===== config.mk =====
export PLATFORM = ihp-sg13g2
export DESIGN_NAME = hazard_interlock_ctrl
export DESIGN_NICKNAME = d
export VERILOG_FILES = /design/src/rtl/hazard_interlock_ctrl_pkg.sv /design/src/rtl/hazard_interlock_ctrl_sb_match.sv /design/src/rtl/hazard_interlock_ctrl.sv
export SDC_FILE = /design/constraint.sdc
export NUM_CORES = 1
export LEC_CHECK = 0
export BUFFER_PORTS_ARGS = -buffer_cell sg13g2_buf_2
export CAP_MARGIN = 20
export CORE_UTILIZATION = 59
export DETAILED_ROUTE_END_ITERATION = 12
export GPL_ROUTABILITY_DRIVEN = 1
export GPL_TIMING_DRIVEN = 0
export PLACE_DENSITY = 0.88
export SLEW_MARGIN = 40
export SYNTH_ARGS = -nofsm -noshare
export SYNTH_HDL_FRONTEND = slang
export SYNTH_HIERARCHICAL = 1
export SYNTH_SLANG_ARGS = --single-unit

===== constraint.sdc =====
create_clock -name Clk -period 3.17 [get_ports Clk]
set_input_delay 0.634 -clock Clk [delete_from_list [all_inputs] [get_ports Clk]]
set_output_delay 0.634 -clock Clk [all_outputs]
set_load 0.01 [all_outputs]

===== src/rtl/hazard_interlock_ctrl_pkg.sv =====
// Shared types for the hazard interlock controller.
//   ctrl_state_t : controller state encodings RUN/STALL/FLUSH (exposed on Ctrl_State)
//   sb_slot_t    : one scoreboard slot {valid, gpr_wr, dst, hilo_wr}
//   REG_ZERO     : architectural $0, which never creates a dependency
package hazard_interlock_ctrl_pkg;

  typedef enum logic [1:0] {
    RUN   = 2'd0,
    STALL = 2'd1,
    FLUSH = 2'd2
  } ctrl_state_t;

  typedef struct packed {
    logic       valid;
    logic       gpr_wr;
    logic [4:0] dst;
    logic       hilo_wr;
  } sb_slot_t;

  localparam logic [4:0] REG_ZERO = 5'd0;

endpackage


===== src/rtl/hazard_interlock_ctrl_sb_match.sv =====
// Combinational compare of one scoreboard slot against the operands read
// by the instruction currently in DEC.
//   slot     : scoreboard slot under test
//   slotEn   : 0 masks this slot entirely (used for the WB slot)
//   rs, rt   : source register numbers of the DEC instruction
//   usesRs   : DEC reads rs
//   usesRt   : DEC reads rt
//   usesHiLo : DEC reads HI or LO
//   hit      : slot produces something DEC still needs
module hazard_interlock_ctrl_sb_match
  import hazard_interlock_ctrl_pkg::*;
(
  input  sb_slot_t   slot,
  input  logic       slotEn,
  input  logic [4:0] rs,
  input  logic [4:0] rt,
  input  logic       usesRs,
  input  logic       usesRt,
  input  logic       usesHiLo,
  output logic       hit
);

  logic live;
  logic rsHit;
  logic rtHit;
  logic hiloHit;

  always_comb begin
    live    = slotEn && slot.valid;
    // $0 reads are excluded here, so a write to $0 can never stall anyone.
    rsHit   = usesRs && (rs != REG_ZERO) && slot.gpr_wr && (slot.dst == rs);
    rtHit   = usesRt && (rt != REG_ZERO) && slot.gpr_wr && (slot.dst == rt);
    hiloHit = usesHiLo && slot.hilo_wr;
    hit     = live && (rsHit || rtHit || hiloHit);
  end

endmodule


===== src/rtl/hazard_interlock_ctrl.sv =====
// Pipeline sequencing controller for a 5-stage MIPS datapath without
// forwarding. A shadow scoreboard (EX, MEM, WB slots) tracks in-flight GPR
// and HI/LO writers; DEC is stalled on read-after-write hazards and IF/DEC
// are flushed when EX redirects the PC.
// Ports:
//   Clk, Rst            : clock (rising edge), asynchronous active-low reset
//   Dec_*               : description of the instruction currently in DEC
//   Ex_Redirect         : EX takes a branch/jump/jr this cycle
//   Cnt_Clr             : synchronous clear of both performance counters
//   PCWrite_En          : PC may load its next value
//   FeDec_Write_En      : FE_DEC register may load
//   FeDec_Flush         : FE_DEC loads a nop
//   DecEx_Bubble        : DEC_EX loads all-zero control
//   Stall_Count         : saturating count of stalled cycles
//   Flush_Count         : saturating count of redirects
//   Ctrl_State          : registered controller state (RUN/STALL/FLUSH)
//
// Control semantics: the pipeline has no valid/ready handshake; the enables
// below act as per-cycle load strobes. A stage register whose write enable is
// low holds its content; a flush or bubble loads all-zero content at the
// same edge. The enables are combinational from this cycle's inputs and the
// scoreboard, so the datapath acts on them at the very next clock edge.
module hazard_interlock_ctrl
  import hazard_interlock_ctrl_pkg::*;
#(
  parameter int CNT_W     = 16,
  parameter int WB_HAZARD = 1
) (
  input  logic             Clk,
  input  logic             Rst,
  input  logic             Dec_Valid,
  input  logic [4:0]       Dec_Rs,
  input  logic [4:0]       Dec_Rt,
  input  logic             Dec_UsesRs,
  input  logic             Dec_UsesRt,
  input  logic             Dec_UsesHiLo,
  input  logic             Dec_RegWrite,
  input  logic [4:0]       Dec_RegDst,
  input  logic             Dec_HiLoWrite,
  input  logic             Ex_Redirect,
  input  logic             Cnt_Clr,
  output logic             PCWrite_En,
  output logic             FeDec_Write_En,
  output logic             FeDec_Flush,
  output logic             DecEx_Bubble,
  output logic [CNT_W-1:0] Stall_Count,
  output logic [CNT_W-1:0] Flush_Count,
  output logic [1:0]       Ctrl_State
);

  localparam logic WB_EN = (WB_HAZARD != 0);

  sb_slot_t    exSlot;
  sb_slot_t    memSlot;
  sb_slot_t    wbSlot;
  sb_slot_t    decEntry;
  ctrl_state_t state;
  ctrl_state_t nextState;

  logic [2:0] slotHit;
  logic       hazard;
  logic       decAdvance;
  logic       stallEvent;
  logic       flushEvent;

  // Conditional moves arrive with Dec_RegWrite set and are tracked as
  // writers regardless of whether the move will actually happen.
  always_comb begin
    decEntry.valid   = 1'b1;
    decEntry.gpr_wr  = Dec_RegWrite;
    decEntry.dst     = Dec_RegDst;
    decEntry.hilo_wr = Dec_HiLoWrite;
  end

  hazard_interlock_ctrl_sb_match u_match_ex (
    .slot     (exSlot),
    .slotEn   (1'b1),
    .rs       (Dec_Rs),
    .rt       (Dec_Rt),
    .usesRs   (Dec_UsesRs),
    .usesRt   (Dec_UsesRt),
    .usesHiLo (Dec_UsesHiLo),
    .hit      (slotHit[0])
  );

  hazard_interlock_ctrl_sb_match u_match_mem (
    .slot     (memSlot),
    .slotEn   (1'b1),
    .rs       (Dec_Rs),
    .rt       (Dec_Rt),
    .usesRs   (Dec_UsesRs),
    .usesRt   (Dec_UsesRt),
    .usesHiLo (Dec_UsesHiLo),
    .hit      (slotHit[1])
  );

  // The register file writes at the clock edge without write-through, so a
  // WB-resident producer is still unreadable unless WB_HAZARD is cleared.
  hazard_interlock_ctrl_sb_match u_match_wb (
    .slot     (wbSlot),
    .slotEn   (WB_EN),
    .rs       (Dec_Rs),
    .rt       (Dec_Rt),
    .usesRs   (Dec_UsesRs),
    .usesRt   (Dec_UsesRt),
    .usesHiLo (Dec_UsesHiLo),
    .hit      (slotHit[2])
  );

  always_comb begin
    hazard         = Dec_Valid && (|slotHit);
    stallEvent     = hazard && !Ex_Redirect;
    flushEvent     = Ex_Redirect;
    decAdvance     = Dec_Valid && !Ex_Redirect && !hazard;
    nextState      = RUN;
    PCWrite_En     = 1'b1;
    FeDec_Write_En = 1'b1;
    FeDec_Flush    = 1'b0;
    DecEx_Bubble   = 1'b0;
    if (Ex_Redirect) begin
      // The redirect wins over any hazard: the DEC instruction is on the
      // wrong path, so it is squashed rather than held.
      nextState    = FLUSH;
      FeDec_Flush  = 1'b1;
      DecEx_Bubble = 1'b1;
    end else if (hazard) begin
      nextState      = STALL;
      PCWrite_En     = 1'b0;
      FeDec_Write_En = 1'b0;
      DecEx_Bubble   = 1'b1;
    end
    if (!Rst) begin
      PCWrite_En     = 1'b0;
      FeDec_Write_En = 1'b0;
      FeDec_Flush    = 1'b1;
      DecEx_Bubble   = 1'b1;
    end
  end

  always_ff @(posedge Clk or negedge Rst) begin
    if (!Rst) begin
      exSlot      <= '0;
      memSlot     <= '0;
      wbSlot      <= '0;
      state       <= RUN;
      Stall_Count <= '0;
      Flush_Count <= '0;
    end else begin
      exSlot  <= decAdvance ? decEntry : '0;
      memSlot <= exSlot;
      wbSlot  <= memSlot;
      state   <= nextState;
      if (Cnt_Clr) begin
        Stall_Count <= '0;
      end else if (stallEvent && (Stall_Count != '1)) begin
        Stall_Count <= Stall_Count + CNT_W'(1);
      end
      if (Cnt_Clr) begin
        Flush_Count <= '0;
      end else if (flushEvent && (Flush_Count != '1)) begin
        Flush_Count <= Flush_Count + CNT_W'(1);
      end
    end
  end

  assign Ctrl_State = state;

endmodule


==> metrics list, run 1 <==
* Result of the run: complete, but fails checks
- The checks that failed: max-fanout violations.
* Data arrival time of the critical path: 2000 ps
* Slew at the pin closest to its max-slew limit: 333.5 ps
- Wire segments on Metal4 add up to 592 um in the final route.
- Synth warnings: 6
- Mapped Cells: 301
- Area share of xor/xnor cells in the synthesized design: 6.847%
- On the worst path, the slowest cell contributes a delay of 310 ps.
* Total Neg Setup Slack: 0 ps
* Crit path kind: in2out
- The final hold violation count came to 0.
- Total Routed Length: 10600 um
* CP Data Required Time: 2540 ps
* Last weighted congestion value of the routability-driven placer: 0.5100
- The initial utilization of the core area, before any placement, comes to 62.10%.
- Hold-fix buffer count after cts: 0
- Largest family of logic cells by synthesized area: simple AND/OR/NAND/NOR gates
- Fill cell count: 351
- The synthesized design contains 58 register bits.
- CP max stage cell: nor3_1
- Achievable clock frequency: 0.3797 GHz
- The flow inserted 0 tap cells.
* Yosys top cell by area: dfrbpq_1
- Of the cells placed in the final design, the portion with a size suffix greater than 1 is 21.23%.
- Worst path top cell family by delay: simple AND/OR/NAND/NOR gates
- Most frequent cell after synthesis: dfrbpq_1
* WL Metal3: 4568 um
- In this run the tightest slew margin relative to its limit is 86.70%.
- After floorplanning, the core was divided into 24 placement rows.
- Entering global routing, the biggest net connects 17 pins.
- Number of global-route vias before repair: 2574
- Total track usage: 8.874%
- Clock sink count: 58
* Sum of overflow across all layers after global routing: 0
* Worst Setup Slack post-DPL: 631.6 ps
* Type of destination of the critical path: output pin
- The die is 129.8 um wide.
- The worst-case IR drop observed on VDD is 2.500 mV.
* Static Leakage: 177.2 nW
- Buffers placed on the I/O ports in this run total 61.
* Count of nets left with antenna violations after detail routing: 0
- Post-route cell area: 0.006423 mm2
- Count of pins over their slew limit: 0
- Dominant cell type by count on the critical path: buf_2
- Total power divided by cell area: 262.7 mW/mm2
- CTS built an H-tree with a depth of 4.
* Post_cts resized: 0
- Clock tree synthesis selected as its root buffer the cell buf_4.
* Leading post-synthesis cells by cell area: dfrbpq_1, xor2_1, a21oi_1
- Of all nets on the critical path, the largest fanout is 6.
* Height of the die: 129.8 um
- Setup violations remaining at the end of the flow were counted as 0.
- Wire length of the first global-routing pass: 16800 um
- Setup repair after global routing left no endpoint under its margin.
* Worst-case clock buffer depth: 2
- Area of the multi-input gates: 0.002346 mm2
- After detailed routing, no signal wire sits above Metal5.
- After the first detailed-routing iteration, the DRC count stood at 183.
* Share of cell area taken by muxes after synthesis: 3.458%
- Summed over all nets, the half-perimeter wirelength after detailed placement is 7883 um.
- The detailed router placed 2599 vias in this run.
- Share of the clock period used by the worst path after layout: 83.08%
* First drt pass iteration count: 4
* Worst setup skew after layout: 3.149 ps
* Number of max-fanout violations in the final report: 1
- After detailed routing, the average wire length per cell comes to 26.17 um.
- The synthesized netlist devotes 6.915% of its cell area to compound gates.
- Length of routed wiring on Metal2: 5416 um
- Num ports: 63
* Synth top area share: 53.61%
- Area added between synthesis and finish: 21.19%
- In this run the post-CTS setup repair buffer count came out at 0.
- TritonCTS built the clock tree.
- Sequential fraction of the synthesis area: 53.61%
* CTS Buf Count: 17
* Avg Vias per Cell: 6.417
* Synth cell count leaders: dfrbpq_1, nor2_1, a21oi_1, nor3_1, xor2_1
- Placed Area: 0.005998 mm2
- Tmin final: 2634 ps
- Core area: 0.008535 mm2
* Synth cell types: 31
* Simple-gate share of the synthesized area: 27.05%
- After the last flow step, the layout net total stands at 426.
* Cell breakdown of the critical path: buf_2, nor4_1, o21ai_1, nand4_1, nand3_1, nor3_1, nor2_1, nor2b_1, buf_1, buf_2
- Post-Synthesis Mean Instance Area: 17.61 um2
- Worst-Skew Late Latency: 330 ps
- The repair_antennas step left the layout with diodes totalling 0.
* Number of antenna violations at the first check in global routing: 0
- Register cell area after layout: 0.002841 mm2
* Kind of start point of the critical path: input pin
- Clock-pin slew was measured on the worst setup and hold paths at 30 ps.
- Die area: 0.01684 mm2
* Number of design rule violations left after detail routing: 0
- The worst hold path belongs to the class reg2reg.
- After synthesis the cells add up to 0.005300 mm2.
- Max_cap viols: 0
- In the synthesized netlist the dominant register cell turns out to be dfrbpq_1.
- The number of buffers and inverters on the critical path is 3.
- After layout, the worst setup slack is 536.5 ps.
area by class of cell:
type | count | share of cell area, %
flip-flops and latches | 58 | 44.24
multi-input cells | 225 | 36.53
repair buffers | 76 | 10.31
clock buffers | 17 | 6.102
inverters | 11 | 0.9322
plain buffers | 6 | 0.7062
tie cells | 6 | 0.6780
clock inverters | 6 | 0.5085
cell families (layout without fill, tap and decap cells):
logic type             after synthesis  in the layout
flip-flops                          58             58
multiplexers                        10             10
XOR/XNOR                            25             25
buffers and inverters               17            116
AO/OA/AOI/OAI                       39             39
AND/OR/NAND/NOR                    151            151
other                                1              6
cells in the final DEF (no fill, tap or decap), drive strengths merged, types with 9 or more instances in the layout:
master,n
buf,99
dfrbpq,58
nor2,26
a21oi,22
nor3,21
nor4,19
xor2,18
inv,17
nand4,16
nor2b,14
nand3,14
o21ai,14
nand2,13
and2,10
mux2,10
or2,9
final timing paths:
check                                     from                          to  slack [ps]  cells past startpoint
max                                  Dec_Rt[4]                  PCWrite_En         540                     10
min                        exSlot[6]$_DFF_PN0_        memSlot[6]$_DFF_PN0_         210                      0
max reg2reg                wbSlot[7]$_DFF_PN0_  Stall_Count[7]$_DFFE_PN0P_        1480                      9
min reg2reg                exSlot[6]$_DFF_PN0_        memSlot[6]$_DFF_PN0_         210                      0
max in group asynchronous                  Rst         exSlot[3]$_DFF_PN0_        1760                      5
min in group asynchronous                  Rst  Stall_Count[7]$_DFFE_PN0P_         750                      3
metal layers:
layer,vias to the layer above,track usage (%)
Metal1,1318,-
Metal3,102,13.56
Metal4,3,0
Metal5,-,0
Metal2,1176,23.16
power by group:
group | switching [mW] | internal (mW) | total (mW)
clock | 0.213 | 0.385 | 0.598
combinational | 0.0443 | 0.0301 | 0.0744
sequential | 0.00827 | 1.01 | 1.01
total | 0.266 | 1.42 | 1.69
stage by stage:
stage	util [%]	hold WS [ps]	total power, mW	instances
finish	75.26	205.0	1.687	405
global route	75.26	207.6	1.736	405
CTS	75.26	206.7	1.692	405
detailed placement	70.28	197.5	1.096	382
global placement	69.01	196.2	1.089	367
floorplan	-	193.1	1.053	306
state kept, by name, summed over array words and instances, names as in the netlist:
name / flops
wbSlot: 8
Flush_Count: 16
Ctrl_State: 2
exSlot: 8
Stall_Count: 16
memSlot: 8
No activity file was read; power rests on OpenSTA's default activity.
==> run 2, diff against run 1 <==
--- a/config.mk
+++ b/config.mk
@@ -5,13 +5,14 @@
 export SDC_FILE = /design/constraint.sdc
 export NUM_CORES = 1
 export LEC_CHECK = 0
+export ABC_AREA = 1
 export BUFFER_PORTS_ARGS = -buffer_cell sg13g2_buf_2
 export CAP_MARGIN = 20
-export CORE_UTILIZATION = 59
+export CORE_UTILIZATION = 56
 export DETAILED_ROUTE_END_ITERATION = 12
 export GPL_ROUTABILITY_DRIVEN = 1
 export GPL_TIMING_DRIVEN = 0
-export PLACE_DENSITY = 0.88
+export PLACE_DENSITY = 0.84
 export SLEW_MARGIN = 40
 export SYNTH_ARGS = -nofsm -noshare
 export SYNTH_HDL_FRONTEND = slang
==> constraint.sdc (replaced) <==
create_clock -name Clk -period 2.6 [get_ports Clk]
set_input_delay 0.52 -clock Clk [delete_from_list [all_inputs] [get_ports Clk]]
set_output_delay 0.52 -clock Clk [all_outputs]
set_load 0.01 [all_outputs]
==> metrics list, run 2 <==
* Result of the run: complete, but fails checks (unchanged)
- Failing checks: max-fanout violations (unchanged)
- The total wire length was 11060 um (was 10600 um).
- Kind of start point of the critical path: input pin (unchanged)
- Hold-fix buffer count after cts: 0 (unchanged)
- Maximum vdd drop: 2.915 mV (was 2.500 mV)
- Pin count of the biggest net entering global routing: 17 (unchanged)
* Via count: 2824 (was 2599)
* Effective utilization at floorplan: 57.71% (was 62.10%)
* Clock sink count: 58 (unchanged)
- The max-fanout violation count is 1 (unchanged).
- Num ports: 63 (unchanged)
- The setup slack of the most critical reg-to-reg path came to 430 ps (was 1480 ps).
* Data arrival time of the critical path: 1890 ps (was 2000 ps)
* Height of the die: 135.6 um (was 129.8 um)
* Count of pins over their slew limit: 0 (unchanged)
- The die boundary width was 135.6 um (was 129.8 um).
- Slew at the pin closest to its max-slew limit: 334.1 ps (was 333.5 ps)
- Synthesized area: 0.005663 mm2 (was 0.005300 mm2)
- The post-DP HPWL is 8832 um (was 7883 um).
- The Metal3 layer wire length in the routed design is 4263 um (was 4568 um).
- Sequential fraction of the synthesis area: 50.18% (was 53.61%)
- The most used flip-flop cell after synthesis is dfrbpq_1 (unchanged).
- The routed wire length per instance came to 22.35 um (was 26.17 um).
* Max layer used: Metal4 (was Metal5)
- Switching portion of total power: 15.81% (was 15.75%)
- The final weighted congestion of routability-driven global placement is 0.4773 (was 0.5100).
- Total track usage: 8.580% (was 8.874%)
- Worst-case clock buffer depth: 2 (unchanged)
* Unrepaired setup endpoints after global routing: false (unchanged)
- The path depth of the worst reg2reg path came to 13 (was 9).
* Share of cell area taken by muxes after synthesis: 0% (was 3.458%)
- The final number of setup-violating endpoints came to 0 (unchanged).
* Synth cell types: 23 (was 31)
* CTS tree: done (unchanged)
- The fraction of layout cells with a size suffix above 1 came to 20.00% (was 21.23%).
- Worst setup endpoint: PCWrite_En (unchanged)
- H-tree depth: 4 (unchanged)
- The critical register-to-register path startpoint was Stall_Count[0]$_DFFE_PN0P_ (was wbSlot[7]$_DFF_PN0_).
* Number of antenna violations at the first check in global routing: 0 (unchanged)
- Total power divided by cell area: 304.9 mW/mm2 (was 262.7 mW/mm2)
- The leakage dissipation is 226.5 nW (was 177.2 nW).
* Avg Vias per Cell: 5.705 (was 6.417)
* Hold Path Cell Cnt: 0 (unchanged)
- Final net count: 516 (was 426)
- Length of routed wiring on Metal2: 6493 um (was 5416 um)
- The fraction of post-synthesis cell area in the top cell type by area came to 50.18% (was 53.61%).
* Number of cell rows: 26 (was 24)
* Clock share of power: 35.0% (was 35.5%)
- The remaining global-route overflow came to 0 (unchanged).
- Post_cts resized: 0 (unchanged)
- Tmin final: 2414 ps
- Count of placed standard cells including taps: 472 (was 382)
- Leading registers by flop count: Flush_Count x16, Stall_Count x16 (unchanged)
* Metal4 wire length: 303 um (was 592 um)
* Total Neg Setup Slack: 0 ps (unchanged)
* Crit path kind: in2out (unchanged)
- Leading post-synthesis cells by cell area: dfrbpq_1, nand2_1, nor2_1 (was dfrbpq_1, xor2_1, a21oi_1)
- The launching instance or port of the critical path was Dec_Rt[4] (unchanged).
- The cell with the most instances after synthesis was nand2_1 (was dfrbpq_1).
- The number of buffers inserted during clock tree synthesis was 17 (unchanged).
* Post-Synthesis Mean Instance Area: 14.45 um2 (was 17.61 um2)
- The area of the core region is 0.009812 mm2 (was 0.008535 mm2).
* Final core utilization: 69.08% (was 75.26%)
* Synth cell count leaders: nand2_1, dfrbpq_1, nor2_1, inv_1, nand3_1 (was dfrbpq_1, nor2_1, a21oi_1, nor3_1, xor2_1)
- Die area: 0.01838 mm2 (was 0.01684 mm2)
- Fraction of power consumed by sequential logic: 59.8% (was 60.1%)
* Type of destination of the critical path: output pin (unchanged)
- Largest family of logic cells by synthesized area: simple AND/OR/NAND/NOR gates (unchanged)
- The tap cell instance count came to 0 (unchanged).
* Number of design rule violations left after detail routing: 0 (unchanged)
- Leading cell types in the layout, fill and taps excluded: nand2_1, buf_2, dfrbpq_1 (was buf_2, dfrbpq_1, nor2_1).
- The number of inserted diodes is 0 (unchanged).
* I/O Buffers: 61 (unchanged)
- The most frequent standard cell in the layout excluding fill and tap cells is nand2_1 (was buf_2).
- Clock root buffer: buf_4 (unchanged)
- Path type of the worst min-delay path: reg2reg (unchanged)
* Max-slew headroom: 86.67% (was 86.70%)
* Internal Dissipation: 1.740 mW (was 1.421 mW)
* Worst-Skew Late Latency: 330 ps (about the same)
- Critical R2R Capture: Stall_Count[13]$_DFFE_PN0P_ (was Stall_Count[7]$_DFFE_PN0P_)
- The wire length of the first global-routing pass was 17200 um (was 16800 um).
- Switching Power: 0.3267 mW (was 0.2658 mW)
- Clk pin slew, worst setup/hold paths: 30 ps (about the same)
- Top fanout value on the critical path: 7 (was 6)
- The post-synthesis share of cell area spent on xor and xnor gates was 6.408% (was 6.847%).
- The fraction of the mapped netlist area in compound gates was 3.364% (was 6.915%).
* Portion of total power attributed to combinational logic: 5.2% (was 4.4%)
- The layout overhead on the synthesized area was 19.71% (was 21.19%).
* Number of endpoints with negative hold slack in the final report: 0 (unchanged)
* DRC marker count from the first detailed-route iteration: 244 (was 183)
* Achievable clock frequency: 0.4142 GHz
- The detailed-router iteration count before antenna repair is 4 (unchanged).
* Count of nets left with antenna violations after detail routing: 0 (unchanged)
- Share of the clock period used by the worst path after layout: 92.85%
- The count of max-cap constraint violations came to 0 (unchanged).
- Worst setup skew after layout: 4.720 ps (was 3.149 ps)
- Count of buffers added by post-CTS timing repair for setup: 0 (unchanged)
- The number of instances in the synthesized netlist was 392 (was 301).
- The number of synthesis warnings came to 6 (unchanged).
- The non-filler instance count after layout is 495 (was 405).
- The data required time of the worst path is 2080 ps (was 2540 ps).
- Yosys top cell by area: dfrbpq_1 (unchanged)
- Number of synthesized register bits: 58 (unchanged)
* Number of global-route vias before repair: 2686 (was 2574)
* Simple-gate share of the synthesized area: 34.44% (was 27.05%)
run 2: cell count changes after synthesis, sizes merged, moves of 7 or more:
cell    before  now
nand3       14   29
xor2        18    0
o21ai       14    7
inv         11   40
nor2        26   59
a21oi       22   14
xnor2        7   25
nand2       13   90
mux2        10    0
nand2b       2   10
or2          9    0
and2        10    0
nand4       16    3
nor4        19    1
run 2: cell type report:
class	count	area, um2
Timing Repair Buffer	78	676.8
Fill cell	485	3034
Clock inverter	6	32.66
Sequential cell	58	2841
Multi-Input combinational cell	283	2504
Inverter	40	228.6
Clock buffer	17	391.9
Tie cell	3	21.77
Buffer	10	81.65
run 2: cell families after synthesis:
group,Yosys count
AND/OR/NAND/NOR,237
other,1
XOR/XNOR,25
AO/OA/AOI/OAI,21
flip-flops,58
buffers and inverters,50
run 2: power groups by stage:
stage                     combinational [mW]  sequential [mW]  clock, mW
after global routing                   0.119             1.24      0.782
after global placement                0.0957             1.25          0
after floorplan                       0.0520             1.25          0
after CTS                              0.107             1.24      0.735
final                                  0.108             1.24      0.723
after detailed placement               0.107             1.25          0
run 2: worst min-delay path by stage:
| stage | endpoint | slack, ps | startpoint |
|---|---|---|---|
| 2_1_floorplan | memSlot[0]$_DFF_PN0_ | 190 | exSlot[0]$_DFF_PN0_ |
| 3_3_place_gp | wbSlot[7]$_DFF_PN0_ | 190 | memSlot[7]$_DFF_PN0_ |
| 3_5_place_dp | wbSlot[0]$_DFF_PN0_ | 200 | memSlot[0]$_DFF_PN0_ |
| 4_1_cts | wbSlot[0]$_DFF_PN0_ | 200 | memSlot[0]$_DFF_PN0_ |
| 5_1_grt | wbSlot[0]$_DFF_PN0_ | 200 | memSlot[0]$_DFF_PN0_ |
| 6_report | wbSlot[0]$_DFF_PN0_ | 200 | memSlot[0]$_DFF_PN0_ |
run 2: worst max-delay path: stages:
cell	delay [ps]
buf_2	110
xnor2_1	120
nand2_1	70
nor2_1	70
nand3_1	110
nand2_1	50
nor2b_1	40
nor2b_1	70
nor3_1	70
nand2b_1	110
nor2_1	280
nor2b_1	110
buf_1	90
buf_2	80
run 2: routing by layer:
metal	vias up	GRT usage, %
Metal1	1485	-
Metal2	1271	24.23
Metal3	68	11.60
Metal4	0	0
Metal5	-	0
run 2: through the flow:
step	total power [mW]	worst slack, ps	hold slack, ps	cell area (um2)
2_1_floorplan	1.299	648.5	193.2	5677
3_3_place_gp	1.343	271.6	194.7	6231
3_5_place_dp	1.354	188.3	195.3	6354
4_1_cts	2.078	192.9	201.5	6779
5_1_grt	2.137	60.96	203.5	6779
6_report	2.067	185.8	203.8	6779
